==> src/rtl/alu_wb_pkg.sv <==
// Shared types and constants for the ALU writeback stage: write kinds,
// buffered entry payload, flag register layout and the byte-merge helper.
package alu_wb_pkg;

  localparam int unsigned WB_DATA_W = 16;
  localparam int unsigned WB_ADDR_W = 3;
  localparam int unsigned WB_DEPTH  = 2;
  localparam int unsigned WB_CNT_W  = 2;

  localparam logic [1:0] WB_FULL       = 2'b00;
  localparam logic [1:0] WB_HIGH       = 2'b01;
  localparam logic [1:0] WB_LOW        = 2'b10;
  localparam logic [1:0] WB_FLAGS_ONLY = 2'b11;

  typedef struct packed {
    logic [WB_DATA_W-1:0] result;
    logic                 carry;
    logic                 overflow;
    logic                 equal;
    logic [WB_ADDR_W-1:0] dest;
    logic [1:0]           kind;
    logic                 flag_en;
  } wb_entry_t;

  typedef struct packed {
    logic z;
    logic n;
    logic c;
    logic v;
    logic eq;
  } wb_flags_t;

  // Combine the new byte with the destination's current contents.
  function automatic logic [WB_DATA_W-1:0] wb_merge(
    input logic [1:0]           kind,
    input logic [WB_DATA_W-1:0] result,
    input logic [WB_DATA_W-1:0] old
  );
    logic [WB_DATA_W-1:0] data;
    data = result;
    case (kind)
      WB_HIGH: data = {result[7:0], old[7:0]};
      WB_LOW:  data = {old[15:8], result[7:0]};
      default: data = result;
    endcase
    return data;
  endfunction

endpackage

==> src/rtl/wb_fifo2.sv <==
// Two-entry in-order FIFO of writeback entries; head is read straight
// from storage so consumers see it with no extra latency.
module wb_fifo2
  import alu_wb_pkg::*;
(
  input  logic                clk,
  input  logic                rst_n,
  input  logic                push,
  input  wb_entry_t           push_data,
  input  logic                pop,
  output wb_entry_t           head,
  output logic [WB_CNT_W-1:0] count
);

  wb_entry_t mem [WB_DEPTH];
  logic      rd_ptr;
  logic      wr_ptr;
  logic      push_ok;
  logic      pop_ok;

  assign push_ok = push && (count != WB_CNT_W'(WB_DEPTH));
  assign pop_ok  = pop && (count != '0);

  // Storage resets to zero so the head reads as an all-zero entry after reset.
  always_ff @(posedge clk or negedge rst_n) begin
    if (!rst_n) begin
      mem[0] <= '0;
      mem[1] <= '0;
      rd_ptr <= 1'b0;
      wr_ptr <= 1'b0;
      count  <= '0;
    end else begin
      if (push_ok) begin
        mem[wr_ptr] <= push_data;
        wr_ptr      <= ~wr_ptr;
      end
      if (pop_ok) begin
        rd_ptr <= ~rd_ptr;
      end
      case ({push_ok, pop_ok})
        2'b10:   count <= count + WB_CNT_W'(1);
        2'b01:   count <= count - WB_CNT_W'(1);
        default: count <= count;
      endcase
    end
  end

  assign head = mem[rd_ptr];

endmodule

==> src/rtl/alu_writeback.sv <==
// ALU writeback stage: buffers results, commits them to the register file
// with byte merge, and keeps the flag register in commit order.
// Optional flag register enabled by defining ALU_WB_FLAGS_EN.
module alu_writeback
  import alu_wb_pkg::*;
#(
  parameter int unsigned DATA_W     = 16,
  parameter int unsigned REG_ADDR_W = 3
) (
  input  logic                  clk,
  input  logic                  rst_n,
  input  logic                  in_valid,
  output logic                  in_ready,
  input  logic [DATA_W-1:0]     in_result,
  input  logic                  in_carry,
  input  logic                  in_overflow,
  input  logic                  in_equal,
  input  logic [REG_ADDR_W-1:0] in_dest,
  input  logic [1:0]            in_kind,
  input  logic                  in_flag_en,
  output logic [REG_ADDR_W-1:0] rf_rd_addr,
  input  logic [DATA_W-1:0]     rf_rd_data,
  output logic                  wr_en,
  input  logic                  wr_ready,
  output logic [REG_ADDR_W-1:0] wr_addr,
  output logic [DATA_W-1:0]     wr_data,
  output logic                  flag_z,
  output logic                  flag_n,
  output logic                  flag_c,
  output logic                  flag_v,
  output logic                  flag_eq
);

  wb_entry_t           push_entry;
  wb_entry_t           head;
  logic [WB_CNT_W-1:0] count;
  logic                head_valid;
  logic                head_writes;
  logic                push;
  logic                pop;

  assign in_ready    = (count != WB_CNT_W'(WB_DEPTH));
  assign head_valid  = (count != '0);
  assign head_writes = (head.kind != WB_FLAGS_ONLY);
  assign push        = in_valid && in_ready;
  // FLAGS_ONLY entries never touch the write port, so they retire unconditionally.
  assign pop         = head_valid && (!head_writes || wr_ready);

  always_comb begin
    push_entry          = '0;
    push_entry.result   = in_result;
    push_entry.carry    = in_carry;
    push_entry.overflow = in_overflow;
    push_entry.equal    = in_equal;
    push_entry.dest     = in_dest;
    push_entry.kind     = in_kind;
    push_entry.flag_en  = in_flag_en;
  end

  wb_fifo2 u_fifo (
    .clk       (clk),
    .rst_n     (rst_n),
    .push      (push),
    .push_data (push_entry),
    .pop       (pop),
    .head      (head),
    .count     (count)
  );

  // Merge read happens at commit: earlier writes to the same register are done.
  assign rf_rd_addr = head.dest;
  assign wr_en      = head_valid && head_writes;
  assign wr_addr    = head.dest;
  assign wr_data    = wb_merge(head.kind, head.result, rf_rd_data);

`ifdef ALU_WB_FLAGS_EN
  wb_flags_t flags_q;

  // Z and N come from the raw ALU result, not the merged write data.
  always_ff @(posedge clk or negedge rst_n) begin
    if (!rst_n) begin
      flags_q <= '0;
    end else if (pop && head.flag_en) begin
      flags_q.z  <= (head.result == '0);
      flags_q.n  <= head.result[WB_DATA_W-1];
      flags_q.c  <= head.carry;
      flags_q.v  <= head.overflow;
      flags_q.eq <= head.equal;
    end
  end

  assign flag_z  = flags_q.z;
  assign flag_n  = flags_q.n;
  assign flag_c  = flags_q.c;
  assign flag_v  = flags_q.v;
  assign flag_eq = flags_q.eq;
`else
  logic unused_flag_fields;
  assign unused_flag_fields = ^{head.carry, head.overflow, head.equal, head.flag_en};

  assign flag_z  = 1'b0;
  assign flag_n  = 1'b0;
  assign flag_c  = 1'b0;
  assign flag_v  = 1'b0;
  assign flag_eq = 1'b0;
`endif

endmodule

==> config.mk <==
export PLATFORM = asap7
export DESIGN_NAME = alu_writeback
export DESIGN_NICKNAME = d
export VERILOG_FILES = /design/src/rtl/alu_wb_pkg.sv /design/src/rtl/wb_fifo2.sv /design/src/rtl/alu_writeback.sv
export SDC_FILE = /design/constraint.sdc
export NUM_CORES = 1
export LEC_CHECK = 0
export BUFFER_PORTS_ARGS = -buffer_cell BUFx4_ASAP7_75t_R
export CAP_MARGIN = 40
export CORE_ASPECT_RATIO = 1.4
export CORE_UTILIZATION = 45
export CORNER = WC
export CTS_CLUSTER_DIAMETER = 5
export CTS_CLUSTER_SIZE = 28
export DETAILED_ROUTE_END_ITERATION = 8
export GPL_ROUTABILITY_DRIVEN = 0
export GPL_TIMING_DRIVEN = 0
export HOLD_SLACK_MARGIN = 2.0
export PLACE_DENSITY = 0.7
export SLEW_MARGIN = 10
export SYNTH_ARGS = -nofsm -noshare
export SYNTH_HDL_FRONTEND = slang
export SYNTH_SLANG_ARGS = --single-unit
==> constraint.sdc <==
# times in ps, capacitances in fF
create_clock -name clk -period 400 [get_ports clk]
set_input_delay 40 -clock clk [delete_from_list [all_inputs] [get_ports clk]]
set_output_delay 40 -clock clk [all_outputs]
set_load 1 [all_outputs]
==> metrics.csv, run 1 <==
stage,metric,value,unit
cts,clk_latency,80,ps
worst_setup_path,cp-start-kind,register,
global_routing,grt_pass1_wl,1.39,mm
yosys,ys.warnings.count,1,
route,routed_wl,851,µm
floorplan,die_h,12.8,µm
sta,setup_viol,24,
layout,nets,465,
sta,maxSlewViolCount,0,
sta,max_freq,2050,MHz
cts,clock-root-buffer,BUFx2,
layout,post-route-util,0.658,
worst_setup_path,critPathRequiredTime,360,ps
route,route.m4.wl,60,µm
layout,areaGrowthSynthToFinish,42.0,%
worst_setup_path,crit_start,u_fifo.rd_ptr$_DFFE_PN0P_,
cts,cts_buffers,5,
cts,clk_pin_slew,63,ps
cts,clock_sinks,46,
yosys,synth_ff_type,DFFASRHQNx1,
sta,skew,6.28,ps
layout,antennaDiodeCount,0,
worst_setup_path,critPathArrivalTime,448,ps
floorplan,ios,74,
sta,finalCritPeriodShare,1.22,
yosys,synth_cell_types,24,
yosys,synth_top_area_frac,0.466,
floorplan,die_width,9.71,µm
hold_path,hold_class,in2reg,
yosys,synth_area,37.4,µm²
route,vias,2962,
layout,drive_gt1_frac,0.435,
cts,tritoncts,built,
worst_setup_path,end_kind,primary output,
yosys,async_flop_share,1.00,
power_and_ir_drop,total_leakage_power,541,nW
route,drtIter0Drc,23,
global_routing,grt_max_degree,44,
floorplan,num_rows,39,
sta,tightest_slew,171,ps
place,io_buffer_count,64,
sta,max_slew_margin,0.466,
power_and_ir_drop,power_density,15700,nW/µm²
global_routing,track_usage,0.0874,
route,top_layer,M5,
route,wl_per_cell,1.71,µm
worst_setup_path,worstSetupPathType,reg2out,
yosys,synth_seq_cells,46,
yosys,syn_area_per_cell,0.144,µm²
power_and_ir_drop,ir_drop,0.00416,V
place,hpwl,611,µm
route,routed-wl-m3,447,µm
worst_setup_path,rr_startpoint,u_fifo.mem[1]$_DFFE_PN0P_,
route,first_pass_iters,3,
floorplan,initial_utilization,0.463,
route,wl_m2,310,µm
route,post_drt_via_cell_ratio,5.94,
floorplan,core-area,80.7,µm²
route,ant_nets,0,
yosys,netlist_instances,259,
yosys,yosysTopAreaCell,DFFASRHQNx1,
status,violations,setup timing,
floorplan,dieArea,124,µm²
layout,fill_cells,436,
status,run_status,finished with violations,
cts,cts_buffer_depth,2,
route,drc_errors,0,
place,dp_slack,-31.9,ps
yosys,yosys-top-cells-area,"DFFASRHQNx1 (47%), AO21x1 (12%), NOR2x1 (9.6%)",
global_routing,first_global_vias,2846,
flow_run,drv_cap,0,
global_routing,grt-ovfl-total,0,
yosys,yosysSeqAreaShare,0.466,
sta,rsz0062_at_grt,yes,
cts,cts-htree-levels,2,
sta,timing.final.ws_setup,-88.4,ps
hold_path,worstHoldStart,in_result[2],
sta,fin_crit,488,ps
sta,hold_viol_final,0,
worst_setup_path,critPathMaxFanout,8,
synthesized netlist by cell type, types with 3 or more instances:
cell type,instances
AND2x2,12
AND3x1,12
AO21x1,52
AO222x2,8
AOI21x1,12
BUFx2,17
BUFx3,3
BUFx4f,3
BUFx6f,3
DFFASRHQNx1,46
INVx1,8
NAND2x1,3
NOR2x1,41
OA211x2,3
OA21x2,3
OAI21x1,8
OR2x2,10
OR3x1,6
XNOR2x2,4
cell families after synthesis:
kind of cell / count (synthesis) / share of synthesized area
compound gates: 87 / 0.242
xor+xnor: 4 / 0.0171
buf+inv: 35 / 0.0721
flops: 46 / 0.466
other cells: 2 / 0.00234
simple gates: 85 / 0.200
worst max-delay path, cell delays in order (launching register included):
cell and delay [ps]:
DFFASRHQNx1 117, INVx2 33, OR3x1 36, BUFx6f 32, NAND2x2 22, BUFx6f 33, AO222x2 65, BUFx6f 29
what timing repair did:
item,CTS,global route
hold buffers,24,1
pin swaps,18,12
gates resized for setup,33,3
setup endpoints to repair,23,41
hold endpoints to repair,87,1
gates cloned,1,0
setup buffers,12,5
sequential cells by signal, summed over array words and instances, names as in the netlist:
| name | cells |
|---|---|
| u_fifo.mem | 42 |
| u_fifo.wr_ptr | 1 |
| u_fifo.count | 2 |
| u_fifo.rd_ptr | 1 |
stage by stage:
step           cell area [µm²]  hold WS (ps)  total power [W]  setup TNS (ps)  std cells
2_1_floorplan             39.6          11.8         0.000564               0        308
3_3_place_gp              48.4          84.6         0.000712            -217        450
3_5_place_dp              48.4          83.8         0.000716            -225        450
4_1_cts                   52.8          11.0         0.000836           -1708        495
5_1_grt                   53.1          5.69         0.000871           -2033        499
6_report                  53.1          13.7         0.000836           -1604        499
power by group:
part / internal, W / switching (W)
Sequential: 0.000183 / 0.0000434
Clock: 0.0000267 / 0.0000321
Combinational: 0.000332 / 0.000218
metal layers:
metal / vias to the layer above / global-route usage
M4: 40 / 0.0237
M1: 1144 / -
M2: 1597 / 0.181
M7: - / 0
M6: 0 / 0
M5: 0 / 0.0285
M3: 181 / 0.191
area by class of cell:
cell class                 count  area, µm²  share of cell area
tap                           78       2.27              0.0428
tie                           51       2.23              0.0420
multi-input combinational    176       17.2               0.324
buffer                        24       2.22              0.0417
inverter                       9      0.408             0.00769
timing repair buffer         107       10.5               0.198
sequential                    46       17.4               0.328
clock buffer                   8      0.816              0.0154
cell usage in the layout (no fill, tap or decap), drive strengths merged:
master       n
BUF        139
AO21        52
DFFASRHQN   46
TIEHI       46
NOR2        41
AND2        12
AOI21       12
AND3        12
OR2         10
INV          9
OAI21        8
AO222        8
OR3          6
TIELO        5
XNOR2        4
NAND2        4
OA21         3
OA211        3
AO32         1
path summary, 6_finish.rpt:
kind | end | slack (ps) | cells past startpoint
worst min-delay path | u_fifo.mem[11]$_DFFE_PN0P_ | 14 | 3
min in group asynchronous | u_fifo.count[0]$_DFFE_PN0P_ | 19 | 3
worst max register to register | u_fifo.rd_ptr$_DFFE_PN0P_ | -21 | 7
worst max-delay path | wr_data[9] | -88 | 7
max in group asynchronous | u_fifo.mem[35]$_DFFE_PN0P_ | 277 | 4
worst min register to register | u_fifo.mem[22]$_DFFE_PN0P_ | 108 | 2
No activity file was read; power rests on OpenSTA's default activity.
==> inputs of run 2 (changes only) <==
CORE_ASPECT_RATIO = default   (was 1.4)
==> run 2 against run 1 <==
The flow still finishes with violations (setup timing); clock power down 19%; die area shrank 0.41%; critical path depth down 2; sequential share of layout area is 0.23 points higher; final cell count is 1.8% lower; non-clock buffer count is 3 higher; sequential power about the same; via count rose by 0.41%; global-route usage is 0.098 points lower; critical path type unchanged; largest cell class unchanged.
==> metrics.csv, run 2 (same netlist as run 1, synthesis figures left out) <==
stage,metric,value,unit
route,post_drt_via_cell_ratio,6.07,
place,dp_slack,-34.4,ps
worst_setup_path,worstSetupPathType,reg2out,
layout,mostFrequentLayoutCell,BUFx2,
sta,setup_viol,23,
layout,antennaDiodeCount,0,
layout,fill_cells,468,
floorplan,die_h,11.1,µm
cts,clock_sinks,46,
floorplan,die_width,11.1,µm
global_routing,grt_pass1_wl,1.36,mm
layout,drive_gt1_frac,0.436,
route,routed_wl,840,µm
floorplan,dieArea,124,µm²
sta,max_freq,2030,MHz
status,violations,setup timing,
sta,tightest_slew,171,ps
power_and_ir_drop,total_power,0.000830,W
layout,top_regs,"u_fifo.mem: 42 flops, u_fifo.count: 2 flops",
global_routing,first_global_vias,2867,
route,ant_nets,0,
floorplan,num_rows,33,
layout,post-route-util,0.653,
global_routing,grt_max_degree,47,
sta,hold_viol_final,0,
place,hpwl,618,µm
sta,timing.final.ws_setup,-91.7,ps
hold_path,hold_class,in2reg,
sta,holdWs,12.4,ps
route,drc_errors,0,
route,vias,2974,
floorplan,core-area,80.8,µm²
layout,nets,468,
layout,final_cell_mix,"BUFx2 (54), AO21x1 (51), BUFx4 (48)",
cts,cts_buffers,5,
power_and_ir_drop,total_leakage_power,540,nW
route,drtIter0Drc,55,
cts,tritoncts,built,
cts,clk_latency,83,ps
sta,fin_crit,492,ps
cts,cts_buffer_depth,2,
layout,top_register,u_fifo.mem,
cts,clock-root-buffer,BUFx2,
sta,rsz0062_at_grt,yes,
power_and_ir_drop,ir_drop,0.00383,V
route,first_pass_iters,4,
layout,areaGrowthSynthToFinish,41.0,%
worst_setup_path,critPathRequiredTime,360,ps
worst_setup_path,cp-start-kind,register,
sta,skew,8.98,ps
global_routing,track_usage,0.0864,
floorplan,initial_utilization,0.463,
sta,finalCritPeriodShare,1.23,
cts,clk_pin_slew,65,ps
route,wl_per_cell,1.71,µm
sta,maxSlewViolCount,0,
flow_run,drv_cap,0,
global_routing,grt-ovfl-total,0,
status,run_status,finished with violations,
layout,largest_reg_flops,42,
worst_setup_path,critPathMaxFanout,8,
place,io_buffer_count,64,
floorplan,ios,74,
power_and_ir_drop,power_density,15700,nW/µm²
worst_setup_path,end_kind,primary output,
worst_setup_path,critPathArrivalTime,452,ps
sta,max_slew_margin,0.466,
cts,cts-htree-levels,2,
## run 2: cell count changes in the layout (fill, tap and decap cells not counted), sizes merged
| cell | previous run | this run |
|---|---|---|
| INV | 9 | 11 |
| BUF | 139 | 140 |
## run 2: final cells by class
type                    count  area [µm²]  area share
tie cells                  51        2.23      0.0423
inverters                   9       0.408     0.00774
clock inverters             2       0.160     0.00304
clock buffers               6       0.437     0.00829
multi-input cells         176        17.2       0.326
well taps                  66        1.92      0.0365
repair buffers            108        10.6       0.200
plain buffers              26        2.39      0.0453
flip-flops and latches     46        17.4       0.331
## run 2: report_power, final
| part | internal (W) | leakage, nW | switching, W |
|---|---|---|---|
| combinational | 0.000333 | 424 | 0.000222 |
| clock | 0.0000140 | 8.13 | 0.0000336 |
| sequential | 0.000183 | 108 | 0.0000435 |
| total | 0.000530 | 540 | 0.000299 |
## run 2: metal layers
layer	GRT usage	share of wire	routed length [µm]
M7	0	0	0
M6	0	0	0
M5	0.0302	0.056	47
M4	0.0206	0.077	65
M3	0.186	0.51	432
M2	0.182	0.35	294
## run 2: worst paths after layout
path | startpoint | to | slack (ps) | cells after the start
min reg2reg | u_fifo.mem[20]$_DFFE_PN0P_ | u_fifo.mem[20]$_DFFE_PN0P_ | 108 | 2
max reg2reg | u_fifo.rd_ptr$_DFFE_PN0P_ | u_fifo.rd_ptr$_DFFE_PN0P_ | 2 | 6
max in group asynchronous | rst_n | u_fifo.mem[39]$_DFFE_PN0P_ | 281 | 4
max | u_fifo.mem[1]$_DFFE_PN0P_ | wr_data[11] | -92 | 5
min | in_result[15] | u_fifo.mem[49]$_DFFE_PN0P_ | 12 | 3
min in group asynchronous | rst_n | u_fifo.mem[14]$_DFFE_PN0P_ | 19 | 3
## run 2: critical path: stages (launching register included)
cell         delay (ps)
DFFASRHQNx1         118
XNOR2x2              65
AND2x2               30
AO21x2               54
AO222x2              72
BUFx6f               29
## run 2: metrics by stage
| step | instance area (µm²) | std cells | TNS (ps) |
|---|---|---|---|
| 2_1_floorplan | 39.6 | 308 | 0 |
| 3_3_place_gp | 48.0 | 438 | -255 |
| 3_5_place_dp | 48.0 | 438 | -231 |
| 4_1_cts | 52.0 | 482 | -1700 |
| 5_1_grt | 52.8 | 490 | -1989 |
| 6_report | 52.8 | 490 | -1601 |
## run 2: what timing repair did
item / CTS / global route
setup endpoints to repair: 23 / 59
resized for setup: 27 / 7
setup buffers: 12 / 7
pin swaps: 16 / 13
cloned: 1 / 0
hold endpoints to repair: 87 / 8
hold buffers: 23 / 1
==> inputs of run 3 (changes only) <==
BUFFER_PORTS_ARGS = -buffer_cell BUFx2_ASAP7_75t_R   (was -buffer_cell BUFx4_ASAP7_75t_R)
==> run 3 against run 2 <==
Largest cell class unchanged; the run still ends with setup timing unresolved; core utilization shrank 0.18 points; final cell count grew 3.7%; combinational power shrank 6.5%; clock-buffer cell count is the same; via count grew 5.0%; register-to-register slack gained 7 ps.
==> metrics.csv, run 3 (same netlist as run 1, synthesis figures left out) <==
stage,metric,value,unit
worst_setup_path,cp_slowest_cell,DFFASRHQNx1,
sta,tightest_slew,103,ps
worst_setup_path,worstSetupPathType,reg2out,
layout,areaGrowthSynthToFinish,40.6,%
place,dp_slack,-27.9,ps
worst_setup_path,r2r_slack,10,ps
layout,largest_reg_flops,42,
worst_setup_path,critPathRequiredTime,360,ps
worst_setup_path,critPathMaxFanout,4,
worst_setup_path,path_depth,6,
worst_setup_path,r2r_end,u_fifo.mem[40]$_DFFE_PN0P_,
global_routing,first_global_vias,2985,
worst_setup_path,crit_start,u_fifo.rd_ptr$_DFFE_PN0P_,
route,routed_wl,892,µm
sta,skew,10.6,ps
floorplan,initial_utilization,0.463,
cts,clk_pin_slew,63,ps
layout,antennaDiodeCount,0,
worst_setup_path,rr_startpoint,u_fifo.count[0]$_DFFE_PN0P_,
cts,cts-htree-levels,2,
route,wl_per_cell,1.76,µm
global_routing,grt_pass1_wl,1.40,mm
route,vias,3124,
layout,drive_gt1_frac,0.459,
layout,multiInputGateArea,17.4,µm²
route,first_pass_iters,3,
sta,finalCritPeriodShare,1.24,
sta,hold_viol_final,0,
layout,fill_cells,490,
floorplan,num_rows,33,
sta,setup_viol,23,
layout,seqCellArea,17.4,µm²
cts,clk_latency,84,ps
place,hpwl,627,µm
layout,final_cell_mix,"BUFx2 (118), AO21x1 (51), DFFASRHQNx1 (46), TIEHIx1 (46), NOR2x1 (41)",
worst_setup_path,crit_family,flip-flops,
floorplan,ios,74,
cts,cts_buffers,5,
route,drc_errors,0,
sta,maxSlewViolCount,0,
worst_setup_path,cp_cell_sequence,BUFx3 > OR3x1 > NAND2x2 > BUFx3 > AO222x2 > BUFx3,
layout,mostFrequentLayoutCell,BUFx2,
layout,nets,486,
route,post_drt_via_cell_ratio,6.15,
worst_setup_path,end_kind,primary output,
power_and_ir_drop,total_leakage_power,518,nW
worst_setup_path,reg2reg_depth,5,
floorplan,core-area,80.8,µm²
worst_setup_path,critPathArrivalTime,458,ps
power_and_ir_drop,power_density,15100,nW/µm²
cts,clock_sinks,46,
cts,cts_buffer_depth,2,
global_routing,grt_max_degree,20,
sta,rsz0062_at_grt,yes,
status,run_status,finished with violations,
cts,tritoncts,built,
sta,max_freq,2010,MHz
worst_setup_path,cp_num_buf_inv,3,
sta,timing.final.ws_setup,-97.6,ps
cts,clock-root-buffer,BUFx2,
worst_setup_path,endpoint,wr_data[11],
sta,max_slew_margin,0.679,
floorplan,die_h,11.1,µm
route,drtIter0Drc,44,
layout,top_register,u_fifo.mem,
worst_setup_path,cp-start-kind,register,
flow_run,drv_cap,0,
place,io_buffer_count,64,
layout,top_regs,"u_fifo.mem: 42 flops, u_fifo.count: 2 flops",
worst_setup_path,cpPeakStageDelay,123,ps
global_routing,grt-ovfl-total,0,
route,ant_nets,0,
floorplan,die_width,11.1,µm
global_routing,track_usage,0.0891,
power_and_ir_drop,ir_drop,0.00351,V
status,violations,setup timing,
sta,fin_crit,498,ps
worst_setup_path,worst_path_most_repeated_cell,BUFx3,
layout,post-route-util,0.651,
floorplan,dieArea,124,µm²
hold_path,hold_class,in2reg,
-- run 3: worst min-delay path by stage --
stage / endpoint / cells after the start / from
floorplan: u_fifo.count[0]$_DFFE_PN0P_ / 0 / rst_n
global placement: u_fifo.mem[42]$_DFFE_PN0P_ / 2 / in_result[8]
detailed placement: u_fifo.mem[40]$_DFFE_PN0P_ / 1 / rst_n
CTS: u_fifo.mem[26]$_DFFE_PN0P_ / 3 / in_kind[0]
global route: u_fifo.mem[38]$_DFFE_PN0P_ / 3 / in_result[4]
finish: u_fifo.mem[16]$_DFFE_PN0P_ / 3 / in_result[7]
-- run 3: final cells by class --
cell class | count | area share
Buffer | 23 | 0.0402
Clock buffer | 6 | 0.00831
Sequential cell | 46 | 0.331
Tap cell | 66 | 0.0366
Tie cell | 51 | 0.0424
Timing Repair Buffer | 129 | 0.200
Clock inverter | 2 | 0.00305
Multi-Input combinational cell | 176 | 0.330
Inverter | 9 | 0.00776
-- run 3: worst min-delay path, delay by kind of cell --
kind	cells	cell delay, ps
AOI/OAI and AO/OA	1	31
buffers and inverters	2	51
-- run 3: power by group --
part	internal [W]	switching, W	total (W)
Combinational	0.000303	0.000217	0.000520
Clock	0.0000139	0.0000333	0.0000472
Sequential	0.000183	0.0000461	0.000229
-- run 3: stage by stage --
stage | instances | hold slack, ps | total power [W] | TNS [ps] | area, µm²
2_1_floorplan | 308 | 11.8 | 0.000564 | 0 | 39.6
3_3_place_gp | 438 | 77.8 | 0.000675 | -119 | 46.1
3_5_place_dp | 440 | 62.3 | 0.000680 | -130 | 46.5
4_1_cts | 499 | 2.09 | 0.000796 | -1666 | 52.0
5_1_grt | 508 | 2.34 | 0.000827 | -2084 | 52.6
6_report | 508 | 8.11 | 0.000796 | -1733 | 52.6
-- run 3: what timing repair did --
| action | 4_1_cts | 5_1_grt |
|---|---|---|
| gates resized for setup | 42 | 4 |
| endpoints found under the hold margin | 57 | 13 |
| endpoints found under the setup margin | 23 | 48 |
| pin swaps | 13 | 3 |
| setup buffers | 12 | 4 |
| hold buffers | 37 | 8 |
| gates cloned | 2 | 0 |
-- run 3: layer usage --
layer / GRT usage / routed length, µm
M2: 0.187 / 301
M3: 0.192 / 464
M4: 0.0189 / 68
M5: 0.0349 / 58
M6: 0 / 0
M7: 0 / 0
